--- src/rtl/tx_beat_addr_gen.sv ---
// TX beat address generator: per-beat buffer addresses for GEM TX DMA packets,
// a length doorbell per completed packet, and an in-flight packet limit.
module tx_beat_addr_gen #(
  parameter int unsigned ADDR_WIDTH           = 12,
  parameter int unsigned BUS_WIDTH            = 32,
  parameter int unsigned BASE_ADDR            = 0,
  parameter int unsigned MAX_PKT_BYTES        = 2048,
  parameter int unsigned PACKET_COUNTER_WIDTH = 2
) (
  input  logic                            clk,
  input  logic                            reset,
  input  logic                            i_beat_valid,
  output logic                            o_beat_ready,
  input  logic                            i_beat_last,
  output logic [ADDR_WIDTH-1:0]           o_addr_data,
  output logic                            o_addr_valid,
  input  logic                            i_addr_ready,
  output logic                            o_pkt_done,
  output logic [ADDR_WIDTH:0]             o_pkt_len,
  input  logic                            i_pkt_consumed,
  output logic [PACKET_COUNTER_WIDTH:0]   o_outstanding,
  output logic                            o_overflow
);

  localparam int unsigned BEAT_BYTES      = BUS_WIDTH / 8;
  localparam int unsigned OFF_W           = ADDR_WIDTH + 1;
  localparam int unsigned CNT_W           = PACKET_COUNTER_WIDTH + 1;
  localparam int unsigned MAX_OUTSTANDING = 1 << PACKET_COUNTER_WIDTH;

  localparam logic [OFF_W-1:0]      BEAT_OFF = OFF_W'(BEAT_BYTES);
  localparam logic [OFF_W-1:0]      MAX_OFF  = OFF_W'(MAX_PKT_BYTES);
  localparam logic [ADDR_WIDTH-1:0] BASE     = ADDR_WIDTH'(BASE_ADDR);
  localparam logic [CNT_W-1:0]      MAX_CNT  = CNT_W'(MAX_OUTSTANDING);

  localparam logic [1:0] S_IDLE  = 2'd0;
  localparam logic [1:0] S_DATA  = 2'd1;
  localparam logic [1:0] S_DRAIN = 2'd2;

  logic [1:0]            r_state;
  logic [1:0]            w_state_nxt;
  logic [OFF_W-1:0]      r_offset;
  logic [OFF_W-1:0]      w_offset_nxt;
  logic [CNT_W-1:0]      r_outstanding;
  logic [CNT_W-1:0]      w_outstanding_nxt;
  logic [ADDR_WIDTH-1:0] r_addr_data;
  logic                  r_addr_valid;
  logic                  r_addr_last;
  logic                  r_pkt_done;
  logic [ADDR_WIDTH:0]   r_pkt_len;
  logic                  r_overflow;

  logic                  w_ready;
  logic                  w_stage_free;
  logic                  w_accept;
  logic                  w_addr_hs;
  logic                  w_emit;
  logic [ADDR_WIDTH-1:0] w_emit_addr;
  logic                  w_emit_last;
  logic                  w_start;
  logic                  w_release;
  logic                  w_set_ovf;
  logic                  w_consume;
  logic [CNT_W:0]        w_cnt_up;
  logic [CNT_W:0]        w_cnt_dn;
  logic [ADDR_WIDTH:0]   w_pkt_len;

  assign w_stage_free = !r_addr_valid || i_addr_ready;
  assign w_accept     = i_beat_valid && w_ready;
  assign w_addr_hs    = r_addr_valid && i_addr_ready;
  assign w_consume    = i_pkt_consumed && (r_outstanding != '0);
  assign w_pkt_len    = {1'b0, r_addr_data - BASE} + (ADDR_WIDTH + 1)'(BEAT_BYTES);

  // Start, consume and drop-release are summed in a single update.
  assign w_cnt_up          = {1'b0, r_outstanding} + (CNT_W + 1)'(w_start);
  assign w_cnt_dn          = (CNT_W + 1)'(w_consume) + (CNT_W + 1)'(w_release);
  assign w_outstanding_nxt = (w_cnt_up > w_cnt_dn) ? CNT_W'(w_cnt_up - w_cnt_dn) : '0;

  always_comb begin
    w_state_nxt  = r_state;
    w_offset_nxt = r_offset;
    w_ready      = 1'b0;
    w_emit       = 1'b0;
    w_emit_addr  = BASE;
    w_emit_last  = 1'b0;
    w_start      = 1'b0;
    w_release    = 1'b0;
    w_set_ovf    = 1'b0;
    case (r_state)
      S_IDLE: begin
        w_ready = !reset && w_stage_free && (r_outstanding < MAX_CNT);
        if (w_accept) begin
          w_start     = 1'b1;
          w_emit      = 1'b1;
          w_emit_last = i_beat_last;
          if (i_beat_last) begin
            w_offset_nxt = '0;
          end else begin
            w_offset_nxt = BEAT_OFF;
            w_state_nxt  = S_DATA;
          end
        end
      end
      S_DATA: begin
        w_ready = !reset && w_stage_free;
        if (w_accept) begin
          if (r_offset < MAX_OFF) begin
            w_emit       = 1'b1;
            w_emit_addr  = BASE + r_offset[ADDR_WIDTH-1:0];
            w_emit_last  = i_beat_last;
            w_offset_nxt = r_offset + BEAT_OFF;
            if (i_beat_last) begin
              w_offset_nxt = '0;
              w_state_nxt  = S_IDLE;
            end
          end else begin
            // Buffer full: this beat and the rest of the packet are dropped.
            w_set_ovf = 1'b1;
            if (i_beat_last) begin
              w_release    = 1'b1;
              w_offset_nxt = '0;
              w_state_nxt  = S_IDLE;
            end else begin
              w_state_nxt = S_DRAIN;
            end
          end
        end
      end
      S_DRAIN: begin
        w_ready = !reset;
        if (w_accept && i_beat_last) begin
          w_release    = 1'b1;
          w_offset_nxt = '0;
          w_state_nxt  = S_IDLE;
        end
      end
      default: w_state_nxt = S_IDLE;
    endcase
  end

  always_ff @(posedge clk or posedge reset) begin
    if (reset) begin
      r_state       <= S_IDLE;
      r_offset      <= '0;
      r_outstanding <= '0;
      r_addr_data   <= '0;
      r_addr_valid  <= 1'b0;
      r_addr_last   <= 1'b0;
      r_pkt_done    <= 1'b0;
      r_pkt_len     <= '0;
      r_overflow    <= 1'b0;
    end else begin
      r_state       <= w_state_nxt;
      r_offset      <= w_offset_nxt;
      r_outstanding <= w_outstanding_nxt;
      if (w_stage_free) begin
        r_addr_valid <= w_emit;
        if (w_emit) begin
          r_addr_data <= w_emit_addr;
          r_addr_last <= w_emit_last;
        end
      end
      r_pkt_done <= w_addr_hs && r_addr_last;
      if (w_addr_hs && r_addr_last) begin
        r_pkt_len <= w_pkt_len;
      end
      if (w_set_ovf) begin
        r_overflow <= 1'b1;
      end
    end
  end

  assign o_beat_ready  = w_ready;
  assign o_addr_data   = r_addr_data;
  assign o_addr_valid  = r_addr_valid;
  assign o_pkt_done    = r_pkt_done;
  assign o_pkt_len     = r_pkt_len;
  assign o_outstanding = r_outstanding;
  assign o_overflow    = r_overflow;

endmodule
--- config.mk ---
export PLATFORM = asap7
export DESIGN_NAME = tx_beat_addr_gen
export DESIGN_NICKNAME = d
export VERILOG_FILES = /design/src/rtl/tx_beat_addr_gen.sv
export SDC_FILE = /design/constraint.sdc
export NUM_CORES = 1
export LEC_CHECK = 0
export ABC_AREA = 1
export BUFFER_PORTS_ARGS = -buffer_cell BUFx2_ASAP7_75t_R
export CAP_MARGIN = 30
export CORE_MARGIN = 1
export CORE_UTILIZATION = 52
export CORNER = TC
export CTS_CLUSTER_SIZE = 25
export DETAILED_ROUTE_END_ITERATION = 10
export GPL_ROUTABILITY_DRIVEN = 0
export PLACE_DENSITY = 0.89
export SYNTH_ARGS = -nofsm -noshare
export SYNTH_HDL_FRONTEND = slang
export SYNTH_SLANG_ARGS = --single-unit
--- constraint.sdc ---
# times in ps, capacitances in fF
create_clock -name clk -period 345 [get_ports clk]
set_input_delay 51.75 -clock clk [delete_from_list [all_inputs] [get_ports clk]]
set_output_delay 51.75 -clock clk [all_outputs]
set_load 2 [all_outputs]
Word-level counts from Yosys, hierarchy flattened
Cells that the tools add are included.
W data, S select, Z words.
{"block": "word_totals", "reg_bits": 47, "latch_bits": 0, "ram_bits": 0, "rom_bits": 0, "inputBits": 6, "word_cells": 79, "memories": 0}
{"block": "op_classes", "addsub": 5, "mul": 0, "n_div": 0, "n_lt_le_gt_ge": 3, "n_eq_ne": 8, "n_shift": 0, "mux": 38, "n_bitwise": 0, "n_reduce_logical": 16}
{"cell": "$mux W13", "n": 6}
{"cell": "$pmux W13 S3", "n": 1}
{"cell": "$mux W12", "n": 3}
{"cell": "$mux W1", "n": 14}
{"cell": "$mux W2", "n": 7}
{"cell": "$add A12 B3 Y13 const B", "n": 1}
{"cell": "$add A13 B3 Y13 const B", "n": 1}
{"cell": "$lt A13 B12 Y1 const B", "n": 1}
{"cell": "$reduce_and A5 Y1", "n": 2}
{"cell": "$ne A2 B2 Y1 const B", "n": 4}
{"cell": "$logic_and A1 B1 Y1", "n": 7}
{"cell": "$mux W3", "n": 2}
{"cell": "$ne A3 B3 Y1 const B", "n": 2}
{"cell": "$pmux W1 S2", "n": 3}
{"cell": "$pmux W2 S3", "n": 1}
{"cell": "$reduce_bool A3 Y1", "n": 2}
{"cell": "$add A3 B1 Y4", "n": 1}
{"cell": "$gt A4 B2 Y1", "n": 1}
{"cell": "$lt A3 B3 Y1 const B", "n": 1}
{"cell": "$pmux W1 S3", "n": 1}
{"cell": "$sub A3 B2 Y3", "n": 1}
{"cell": "$add A1 B1 Y2", "n": 1}
{"cell": "$eq A2 B1 Y1 const B", "n": 1}
{"cell": "$eq A2 B2 Y1 const B", "n": 1}
{"cell": "4 further kinds", "n": 5}

Logic depth before layout (Yosys ltp)
Gate-level depths: netlist (run 1).
{"block": "logic_depth", "depth_word": 12, "mapped_depth": 12, "depth_no_buf": 12}

Worst setup path before layout (run 1)
OpenSTA, ideal clock, no wires.
{"block": "synth_timing", "path_type": "input to register", "startpoint": "in reset", "endpoint": "reg r_outstanding[1], in the netlist o_outstanding[1]", "arrival_time_ps": 363.6, "t_required_ps": 321.7, "path_slack_ps": -41.9, "path_stages": 9, "n_path_buf": 0, "path_cell_list": "INVx1 NAND3x2 NOR2x1 AOI21x1 NOR2x1 INVx1 FAx1 INVx1 AOI21x1"}
{"block": "synth_via", "elab_chain_cells": 11, "elab_cells_between_ends": 16, "classes_between": "add/sub (3); order compare (1); mux (7); reduce/logical (5)"}
{"item": "from (decl)", "line_no": "11", "text": "input logic reset,"}
{"item": "$logic_not A1 Y1 (no line) *"}
{"item": "$logic_and A1 B1 Y1", "line_no": "90, 104"}
{"item": "$logic_and A1 B1 Y1", "line_no": "90", "text": "w_ready = !reset && w_stage_free && (r_outstanding < MAX_CNT);"}
{"item": "$pmux W1 S3 *", "line_no": "88", "text": "case (r_state)"}
{"item": "$logic_and A1 B1 Y1 *", "line_no": "68", "text": "assign w_accept = i_beat_valid && w_ready;"}
{"item": "branches (longest 5 deep; another with $add A3 B1 Y4)"}
{"item": "$mux W3 *", "line_no": "76", "text": "assign w_outstanding_nxt = (w_cnt_up > w_cnt_dn) ? CNT_W'(w_cnt_up - w_cnt_dn) : '0;"}
{"item": "via w_outstanding_nxt[1]", "line_no": "44", "text": "logic [CNT_W-1:0] w_outstanding_nxt;"}
{"item": "to (signal assigned)", "line_no": "154", "text": "r_outstanding <= w_outstanding_nxt;"}
{"item": "to (decl)", "line_no": "43", "text": "logic [CNT_W-1:0] r_outstanding;"}
Mark *: on every way through the listed nets, which the timed path passes.
A chain may end at the register's enable or synchronous reset.

Worst setup path in the final report (run 1)
{"block": "layout_timing", "startpoint": "reg r_state[1]", "endpoint": "reg r_outstanding[1], in the netlist o_outstanding[1]"}
{"block": "layout_via", "elab_chain_cells": 9, "elab_cells_between_ends": 16, "classes_between": "add/sub (3); order compare (1); eq/ne (2); mux (7); reduce/logical (3)"}
{"item": "from (decl)", "line_no": "39", "text": "logic [1:0] r_state;"}
{"item": "from (signal assigned)", "line_no": "152", "text": "r_state <= w_state_nxt;"}
{"item": "branches (longest 8 deep; another with $add A3 B1 Y4)"}
{"item": "$mux W3 *", "line_no": "76"}
{"item": "via w_outstanding_nxt[1]", "line_no": "44"}
Marks and branches as above.

==> impl_metrics.env, run 1 <==
export IMPL_ys_types=32
export IMPL_fin_worst_skew_ps=5.499
export IMPL_numCtsBuffers=5
export IMPL_p_leak_nw=28.06
export IMPL_p_int_mw=0.2294
export IMPL_synthTopCellsByCount="INVx1 (45), DFFASRHQNx1 (38), NOR2x1 (22)"
export IMPL_grt_usage=0.07323
export IMPL_power_frac_seq=0.385
export IMPL_yosys_warnings=1
export IMPL_cts_max_path_buffers=2
export IMPL_setup_viol=1
export IMPL_synth_seq_cells=38
export IMPL_vias_per_cell=5.969
export IMPL_start_util=0.5305
export IMPL_use_m3=0.1606
export IMPL_ios=38
export IMPL_pwr_share_clk=0.164
export IMPL_areaGrowthSynthToFinish_pct=20.44
export IMPL_cts_htree_levels=2
export IMPL_p_sw_mw=0.1767
export IMPL_n_antenna_cell=0
export IMPL_setup_slack_ps=-0.9671
export IMPL_insertion_delay_ps=54
export IMPL_ant_nets=0
export IMPL_period_needed_ps=346.0
export IMPL_routed_wirelength_microns=569
export IMPL_avgSynthCellArea_sq_um=0.1353
export IMPL_p_comb_frac=0.451
export IMPL_violations="negative setup slack"
export IMPL_synth_most_common_cell="INVx1"
export IMPL_slew_headroom=0.6303
export IMPL_drv_slew=0
export IMPL_syn_area_sq_um=32.75
export IMPL_cp_data_arrival_time_ps=384
export IMPL_finish_net_count=331
export IMPL_ctsHoldBuffers=0
export IMPL_multi_input_area_sq_um=14.90
export IMPL_wl_per_cell_microns=1.486
export IMPL_die_area_sq_um=98.70
export IMPL_critPathCaptureType="register"
export IMPL_drt_iter0_drc=22
export IMPL_hpwl_microns=453.6
export IMPL_grt_max_degree=39
export IMPL_use_m2=0.1486
export IMPL_drv_cap=0
export IMPL_power_density_nw_per_um2=10300
export IMPL_syn_inst=242
export IMPL_die_w_microns=9.935
export IMPL_tightestPinTransition_ps=118.3
export IMPL_regArea_sq_um=14.41
export IMPL_gr_total_overflow=0
export IMPL_finalHoldViolCount=0
export IMPL_tritoncts="built"
export IMPL_ir_drop_mv=2.493
export IMPL_rsz0062_at_grt="yes"
export IMPL_yosysTopAreaCellShare=0.4399
export IMPL_cts_clk_slew_worst_paths_ps=37
export IMPL_busiest_layer="M3"
export IMPL_fp_coreArea_sq_um=61.73
export IMPL_cp_start_kind="register"
export IMPL_ys_top_cells_by_area="DFFASRHQNx1 (44%), INVx1 (6.0%), NOR2x1 (5.9%), AOI21x1 (5.3%), OAI21x1 (4.3%)"
export IMPL_status="finished, violations left"
export IMPL_firstDrtPassIters=4
export IMPL_use_m4=0.02605
export IMPL_portBuffers=31
export IMPL_synth_async_sr_flop_share=1.000
export IMPL_die_h_microns=9.935
export IMPL_core_rowCount=29
export IMPL_yosysTopAreaCell="DFFASRHQNx1"
export IMPL_nFillCells=335
export IMPL_yosysSeqAreaShare=0.4399
export IMPL_required_ps=383
export IMPL_grt_pass1_wl_microns=945
export IMPL_drcViolationCount=0
export IMPL_synth_ff_type="DFFASRHQNx1"
export IMPL_drive_gt1_frac=0.2646
export IMPL_power_mw=0.4061
export IMPL_cp_max_fo=5
export IMPL_swShare=0.4351
export IMPL_fmax_mhz=2890
export IMPL_grt_pass1_vias=2152
export IMPL_vias=2286
export IMPL_period_share=1.003
export IMPL_clkSinkCount=38
export IMPL_path_class="register to register"
export IMPL_hold_ws_ps=32.81
export IMPL_hold_path_class="input port to register"
export IMPL_ctsRootBufferMaster="BUFx2"
-- logic make-up after synthesis --
logic type,after synthesis,share of synthesized area
adders and majority gates,1,0.006233
AOI/OAI and AO/OA,61,0.2061
and+or+nand+nor,73,0.2280
other,2,0.002671
buffers and inverters,64,0.1024
xor gates and xnor gates,3,0.01469
DFF,38,0.4399
-- layer usage --
layer	wire (microns)	vias up
M7	0	-
M1	-	889
M2	181	1237
M6	0	0
M5	17	0
M4	61	22
M3	309	138
-- what timing repair did --
item,CTS,global route
gates cloned,0,0
setup buffers,3,2
pin swaps,0,4
gates resized for setup,0,1
endpoints found under the hold margin,0,0
setup endpoints to repair,1,1
-- final cells by class --
cell class	instances	share of cell area
clock inverter	3	0.006285
multi-input combinational	138	0.3778
sequential	38	0.3652
inverter	53	0.06359
timing repair buffer	44	0.08614
tie	44	0.04880
tap	58	0.04288
clock buffer	5	0.009242
-- power by group through the flow --
stage               registers (mW)  logic, mW  clock network, mW
finish                       0.156      0.183             0.0667
CTS                          0.157      0.182             0.0672
detailed placement           0.162      0.177                  0
floorplan                    0.160      0.136                  0
global placement             0.161      0.174                  0
global route                 0.159      0.193             0.0705
-- critical path, cell delays in order (launching register included) --
cell and delay, ps:
DFFASRHQNx1 87, NOR2x2 30, AOI21x1 30, NOR3x2 31, NAND3x1 29, NOR2x1 21
NOR2x1 21, INVx2 12, FAx1 37, INVx1 16, AOI21x1 14
-- flip-flops by register name, summed over array words and instances (netlist names) --
signal and count:
o_addr_valid 1, o_pkt_done 1, r_offset 10, o_outstanding 3
r_state 2, o_addr_data 9, r_addr_last 1, o_pkt_len 10
o_overflow 1
-- worst paths after layout --
check / startpoint / cells past startpoint / slack, ps / to
max: r_state[1]$_DFFE_PP0P_ / 10 / -1 / o_outstanding[1]$_DFF_PP0_
min: i_addr_ready / 4 / 33 / o_addr_valid$_DFFE_PP0P_
max reg2reg: r_state[1]$_DFFE_PP0P_ / 10 / -1 / o_outstanding[1]$_DFF_PP0_
min reg2reg: o_pkt_len[7]$_DFFE_PP0P_ / 1 / 54 / o_pkt_len[7]$_DFFE_PP0P_
max in group asynchronous: reset / 3 / 256 / o_addr_data[2]$_DFFE_PP0P_
min in group asynchronous: reset / 3 / 43 / r_state[0]$_DFFE_PP0P_
-- placed cells by master (no fill, tap or decap) --
master	netlist	layout
FAx1	1	1
TIELOx1	1	6
AO21x1	14	14
DFFASRHQNx1	38	38
AO21x2	1	1
BUFx2	10	36
AOI22x1	1	1
NAND3x1	4	4
OA21x2	3	3
NOR3x2	1	1
INVx1	45	43
AND2x2	10	10
AO32x1	11	11
INVx3	1	3
NOR2x2	3	3
AND3x1	13	13
OR3x1	4	4
NOR2x1	22	22
TIEHIx1	1	38
OAI21x1	12	12
NOR3x1	2	2
INVx4	1	1
AOI21x1	15	15
INVx2	6	8
XOR2x2	3	3
INVx5	0	1
OAI22x1	1	1
OR2x2	1	1
NAND2x2	1	1
NAND2x1	11	11
NAND3x2	1	1
AO22x1	3	3
BUFx3	0	13
-- stage by stage --
step	cells	util	worst slack, ps	TNS (ps)	area, sq um
3_5_place_dp	370	0.6216	-7.271	-7.271	38.37
5_1_grt	383	0.6389	-16.75	-16.75	39.44
3_3_place_gp	370	0.6216	3.541	0	38.37
6_report	383	0.6389	-0.9671	-0.9671	39.44
4_1_cts	381	0.6358	1.028	0	39.25
2_1_floorplan	284	-	5.605	0	34.60
Note: power is estimated with default switching activity, not from simulation.
==> run 2, diff against run 1 <==
==> constraint.sdc (replaced) <==
# times in ps, capacitances in fF
create_clock -name clk -period 345 [get_ports clk]
set_input_delay 69 -clock clk [delete_from_list [all_inputs] [get_ports clk]]
set_output_delay 69 -clock clk [all_outputs]
set_load 2 [all_outputs]
==> run 2 against run 1 <==
Against the previous run: the flow now finishes without violations; fmax up 1.9%; non-clock buffer count up 3; die area unchanged; count of clock-buffer cells in the layout up 2; global-route usage down 0.17 points.
==> impl_metrics.env, run 2 (synthesis results as in run 1) <==
export IMPL_period_share=0.9845
export IMPL_die_w_microns=9.935
export IMPL_clkSinkCount=38
export IMPL_portBuffers=31
export IMPL_cp_max_fo=4
export IMPL_pre_cts_ws_ps=-1.512
export IMPL_setup_tns_final_ps=0
export IMPL_grt_pass1_vias=2156
export IMPL_status="finished clean"
export IMPL_power_frac_seq=0.370
export IMPL_rsz0062_at_grt="yes"
export IMPL_hold_path_class="input port to register"
export IMPL_slew_headroom=0.6355
export IMPL_nFillCells=304
export IMPL_numCtsBuffers=5
export IMPL_wl_per_cell_microns=1.495
export IMPL_cts_clk_slew_worst_paths_ps=37
export IMPL_swShare=0.4106
export IMPL_drt_iter0_drc=19
export IMPL_dp_cells=370
export IMPL_ctsRootBufferMaster="BUFx2"
export IMPL_gr_total_overflow=0
export IMPL_hpwl_microns=442.3
export IMPL_power_mw=0.4233
export IMPL_period_needed_ps=339.6
export IMPL_areaGrowthSynthToFinish_pct=22.04
export IMPL_start_util=0.5305
export IMPL_fp_coreArea_sq_um=61.73
export IMPL_ios=38
export IMPL_finish_net_count=334
export IMPL_tritoncts="built"
export IMPL_power_density_nw_per_um2=10590
export IMPL_hold_ws_ps=48.02
export IMPL_tightestPinTransition_ps=116.6
export IMPL_layout_common_cells="INVx1 (44), DFFASRHQNx1 (38), TIEHIx1 (38)"
export IMPL_mostFrequentLayoutCell="INVx1"
export IMPL_setup_slack_ps=5.362
export IMPL_drv_cap=0
export IMPL_ir_drop_mv=2.719
export IMPL_grt_pass1_wl_microns=927
export IMPL_die_h_microns=9.935
export IMPL_final_cells=386
export IMPL_die_area_sq_um=98.70
export IMPL_ant_nets=0
export IMPL_drive_gt1_frac=0.2683
export IMPL_cp_data_arrival_time_ps=376
export IMPL_fin_worst_skew_ps=5.033
export IMPL_p_comb_frac=0.433
export IMPL_core_rowCount=29
export IMPL_critPathCaptureType="register"
export IMPL_firstDrtPassIters=3
export IMPL_cts_max_path_buffers=2
export IMPL_p_leak_nw=29.00
export IMPL_drcViolationCount=0
export IMPL_path_class="register to register"
export IMPL_n_antenna_cell=0
export IMPL_finalHoldViolCount=0
export IMPL_required_ps=381
export IMPL_insertion_delay_ps=54
export IMPL_setup_viol=0
export IMPL_grt_usage=0.07156
export IMPL_fmax_mhz=2944
export IMPL_routed_wirelength_microns=577
export IMPL_cp_start_kind="register"
export IMPL_p_sw_mw=0.1738
export IMPL_drv_slew=0
export IMPL_p_int_mw=0.2495
export IMPL_vias=2294
export IMPL_grt_max_degree=39
export IMPL_vias_per_cell=5.943
export IMPL_cts_htree_levels=2
export IMPL_pwr_share_clk=0.197
[run 2: through the flow]
| step | instance area, sq um | utilization |
|---|---|---|
| 6_report | 39.96 | 0.6474 |
| 5_1_grt | 39.96 | 0.6474 |
| 4_1_cts | 39.38 | 0.6379 |
| 3_5_place_dp | 38.37 | 0.6216 |
| 3_3_place_gp | 38.37 | 0.6216 |
| 2_1_floorplan | 34.60 | - |
[run 2: worst paths after layout]
check,from,endpoint,slack (ps),cells past startpoint
worst max-delay path,r_state[1]$_DFFE_PP0P_,o_outstanding[1]$_DFF_PP0_,5,11
worst min-delay path,i_addr_ready,o_addr_valid$_DFFE_PP0P_,48,4
worst max register to register,r_state[1]$_DFFE_PP0P_,o_outstanding[1]$_DFF_PP0_,5,11
worst min register to register,o_pkt_len[8]$_DFFE_PP0P_,o_pkt_len[8]$_DFFE_PP0P_,53,1
max in group asynchronous,reset,o_addr_valid$_DFFE_PP0P_,242,3
min in group asynchronous,reset,r_state[0]$_DFFE_PP0P_,64,3
[run 2: worst max-delay path, cell delays in order, from the launching register on]
cell         delay [ps]
DFFASRHQNx1          88
INVx2                19
AOI21x1              13
AOI21x1              23
NOR3x2               24
BUFx6f               24
AOI21x1              13
NOR2x1               17
AOI21x1              25
FAx1                 43
INVx1                16
AOI21x1              14
[run 2: layout make-up]
| class | instances | area [sq um] | share of cell area |
|---|---|---|---|
| Multi-Input combinational cell | 138 | 14.90 | 0.3729 |
| Tie cell | 44 | 1.925 | 0.04816 |
| Clock buffer | 7 | 0.7436 | 0.01861 |
| Clock inverter | 1 | 0.08748 | 0.002189 |
| Tap cell | 58 | 1.691 | 0.04232 |
| Inverter | 53 | 2.493 | 0.06239 |
| Sequential cell | 38 | 14.41 | 0.3605 |
| Timing Repair Buffer | 47 | 3.718 | 0.09303 |
[run 2: power by group through the flow]
stage          clock (mW)  combinational [mW]  sequential, mW
2_1_floorplan           0               0.136           0.160
3_3_place_gp            0               0.174           0.161
3_5_place_dp            0               0.176           0.162
4_1_cts            0.0824               0.180           0.157
5_1_grt            0.0868               0.193           0.159
6_report           0.0833               0.183           0.157
[run 2: timing repair]
item | in CTS | in global routing
gates resized for setup | 0 | 2
gates cloned | 0 | 0
hold buffers | 0 | 0
pin swaps | 0 | 6
endpoints found under the setup margin | 1 | 1
setup buffers | 2 | 6
[run 2: routing by layer]
layer,track usage,wire length [microns]
M5,0.01726,14
M2,0.1449,193
M4,0.02316,53
M7,0,0
M3,0.1606,315
M6,0,0
==> run 3, diff against run 2 <==
clock period = 300 ps   (was 345 ps; I/O delays follow)
==> run 3 against run 2 <==
Against the previous run: the flow now finishes with violations (negative setup slack); count of clock-buffer cells in the layout unchanged; design area increased by 5.0%; utilization increased by 3.2 points; sequential power increased by 14%; largest cell class unchanged; critical path type unchanged; combinational power increased by 27%; first-iteration DRC count increased by 150%; sequential cell count unchanged.
==> impl_metrics.env, run 3 (synthesis results as in run 1) <==
export IMPL_status="finished, violations left"
export IMPL_violations="negative setup slack"
export IMPL_hold_path_class="input port to register"
export IMPL_grt_pass1_vias=2313
export IMPL_dp_cells=397
export IMPL_grt_pass1_wl_mm=1.010
export IMPL_n_antenna_cell=0
export IMPL_p_int_mw=0.3020
export IMPL_die_h_microns=9.935
export IMPL_areaGrowthSynthToFinish_pct=28.09
export IMPL_cts_htree_levels=2
export IMPL_firstDrtPassIters=4
export IMPL_power_mw=0.5077
export IMPL_period_needed_ps=319.5
export IMPL_insertion_delay_ps=54
export IMPL_p_sw_mw=0.2057
export IMPL_period_share=1.065
export IMPL_finalHoldViolCount=0
export IMPL_required_ps=341
export IMPL_drv_cap=0
export IMPL_clkSinkCount=38
export IMPL_cts_clk_slew_worst_paths_ps=38
export IMPL_p_comb_frac=0.459
export IMPL_drive_gt1_frac=0.3152
export IMPL_grt_usage=0.07919
export IMPL_die_w_microns=9.935
export IMPL_vias=2416
export IMPL_pwr_share_clk=0.189
export IMPL_drt_iter0_drc=47
export IMPL_cp_start_kind="register"
export IMPL_gr_total_overflow=0
export IMPL_path_class="register to register"
export IMPL_die_area_sq_um=98.70
export IMPL_swShare=0.4051
export IMPL_ios=38
export IMPL_tritoncts="built"
export IMPL_cp_max_fo=5
export IMPL_finish_net_count=355
export IMPL_rsz0062_at_grt="yes"
export IMPL_final_cells=407
export IMPL_fp_coreArea_sq_um=61.73
export IMPL_core_rowCount=29
export IMPL_grt_max_degree=39
export IMPL_cp_data_arrival_time_ps=361
export IMPL_ir_drop_mv=3.162
export IMPL_power_frac_seq=0.353
export IMPL_wl_per_cell_microns=1.496
export IMPL_vias_per_cell=5.936
export IMPL_drcViolationCount=0
export IMPL_start_util=0.5305
export IMPL_setup_slack_ps=-19.46
export IMPL_portBuffers=31
export IMPL_drv_slew=0
export IMPL_mostFrequentLayoutCell="INVx1"
export IMPL_ant_nets=0
export IMPL_tightestPinTransition_ps=112.5
export IMPL_cts_max_path_buffers=2
export IMPL_hpwl_microns=482
export IMPL_numCtsBuffers=5
export IMPL_setup_viol=2
export IMPL_power_density_nw_per_um2=12100
export IMPL_p_leak_nw=32.90
export IMPL_slew_headroom=0.6484
export IMPL_fmax_mhz=3130
export IMPL_routed_wirelength_microns=609
export IMPL_layout_common_cells="INVx1 (43), DFFASRHQNx1 (38), TIEHIx1 (38)"
export IMPL_fin_worst_skew_ps=5.130
export IMPL_ctsHoldBuffers=0
export IMPL_ctsRootBufferMaster="BUFx2"
export IMPL_critPathCaptureType="register"
## run 3: cell types whose count changed in the layout (fill, tap and decap cells not counted)
| cell | before | now |
|---|---|---|
| NAND2x2 | 1 | 2 |
| BUFx3 | 15 | 35 |
| BUFx2 | 36 | 35 |
| NOR2x1 | 22 | 23 |
| BUFx6f | 1 | 2 |
| INVx2 | 7 | 8 |
| INVx1 | 44 | 43 |
| NAND2x1 | 11 | 10 |
## run 3: power by group through the flow
stage	clock network [mW]	registers, mW	logic (mW)
3_3_place_gp	0	0.182	0.226
3_5_place_dp	0	0.183	0.230
6_report	0.0957	0.179	0.233
4_1_cts	0.0960	0.179	0.232
2_1_floorplan	0	0.184	0.156
5_1_grt	0.101	0.181	0.245
## run 3: layer usage
metal	track usage	routed length, microns	vias up
M1	-	-	937
M2	0.1586	192	1317
M3	0.1756	330	131
M4	0.02151	61	31
M5	0.02804	24	0
M6	0	0	0
M7	0	0	-
## run 3: cell type report
class,instances,area [sq um]
repair buffers,67,5.540
inverters,53,2.508
well taps,58,1.691
clock inverters,1,0.08748
multi-input cells,139,15.05
tie cells,44,1.925
flip-flops and latches,38,14.41
clock buffers,7,0.7436
fillers,293,19.79
## run 3: critical path, stage by stage, from the launching register on
cell         delay, ps
DFFASRHQNx1         77
BUFx3               28
AOI21x1             11
AOI21x1             23
NOR3x2              27
NAND3x1             24
NOR2x1              19
NOR2x1              19
INVx2               12
FAx1                35
INVx1               16
AOI21x1             14
## run 3: through the flow
step	TNS, ps	setup slack [ps]	area, sq um	hold slack, ps	utilization
after detailed placement	-20.31	-20.31	40.87	56.77	0.6620
after global routing	-64.57	-36.12	41.95	39.95	0.6795
after floorplan	-54.11	-36.33	34.61	54.75	-
final	-26.29	-19.46	41.95	44.23	0.6795
after CTS	-27.27	-18.65	41.71	41.54	0.6757
after global placement	-14.20	-14.20	40.87	56.32	0.6620
## run 3: worst paths after layout
check,from,to,slack [ps],depth (start not counted)
setup / recovery,r_state[0]$_DFFE_PP0P_,o_outstanding[1]$_DFF_PP0_,-19,11
hold / removal,i_beat_last,r_state[1]$_DFFE_PP0P_,44,3
setup reg to reg,r_state[0]$_DFFE_PP0P_,o_outstanding[1]$_DFF_PP0_,-19,11
hold reg to reg,o_pkt_len[6]$_DFFE_PP0P_,o_pkt_len[6]$_DFFE_PP0P_,53,1
max in group asynchronous,reset,r_offset[3]$_DFFE_PP0P_,208,3
min in group asynchronous,reset,o_outstanding[0]$_DFF_PP0_,54,3
## run 3: repair_timing
action,4_1_cts,5_1_grt
gates resized for setup,1,1
setup endpoints to repair,2,6
cloned,0,1
pin swaps,0,3
setup buffers,0,2
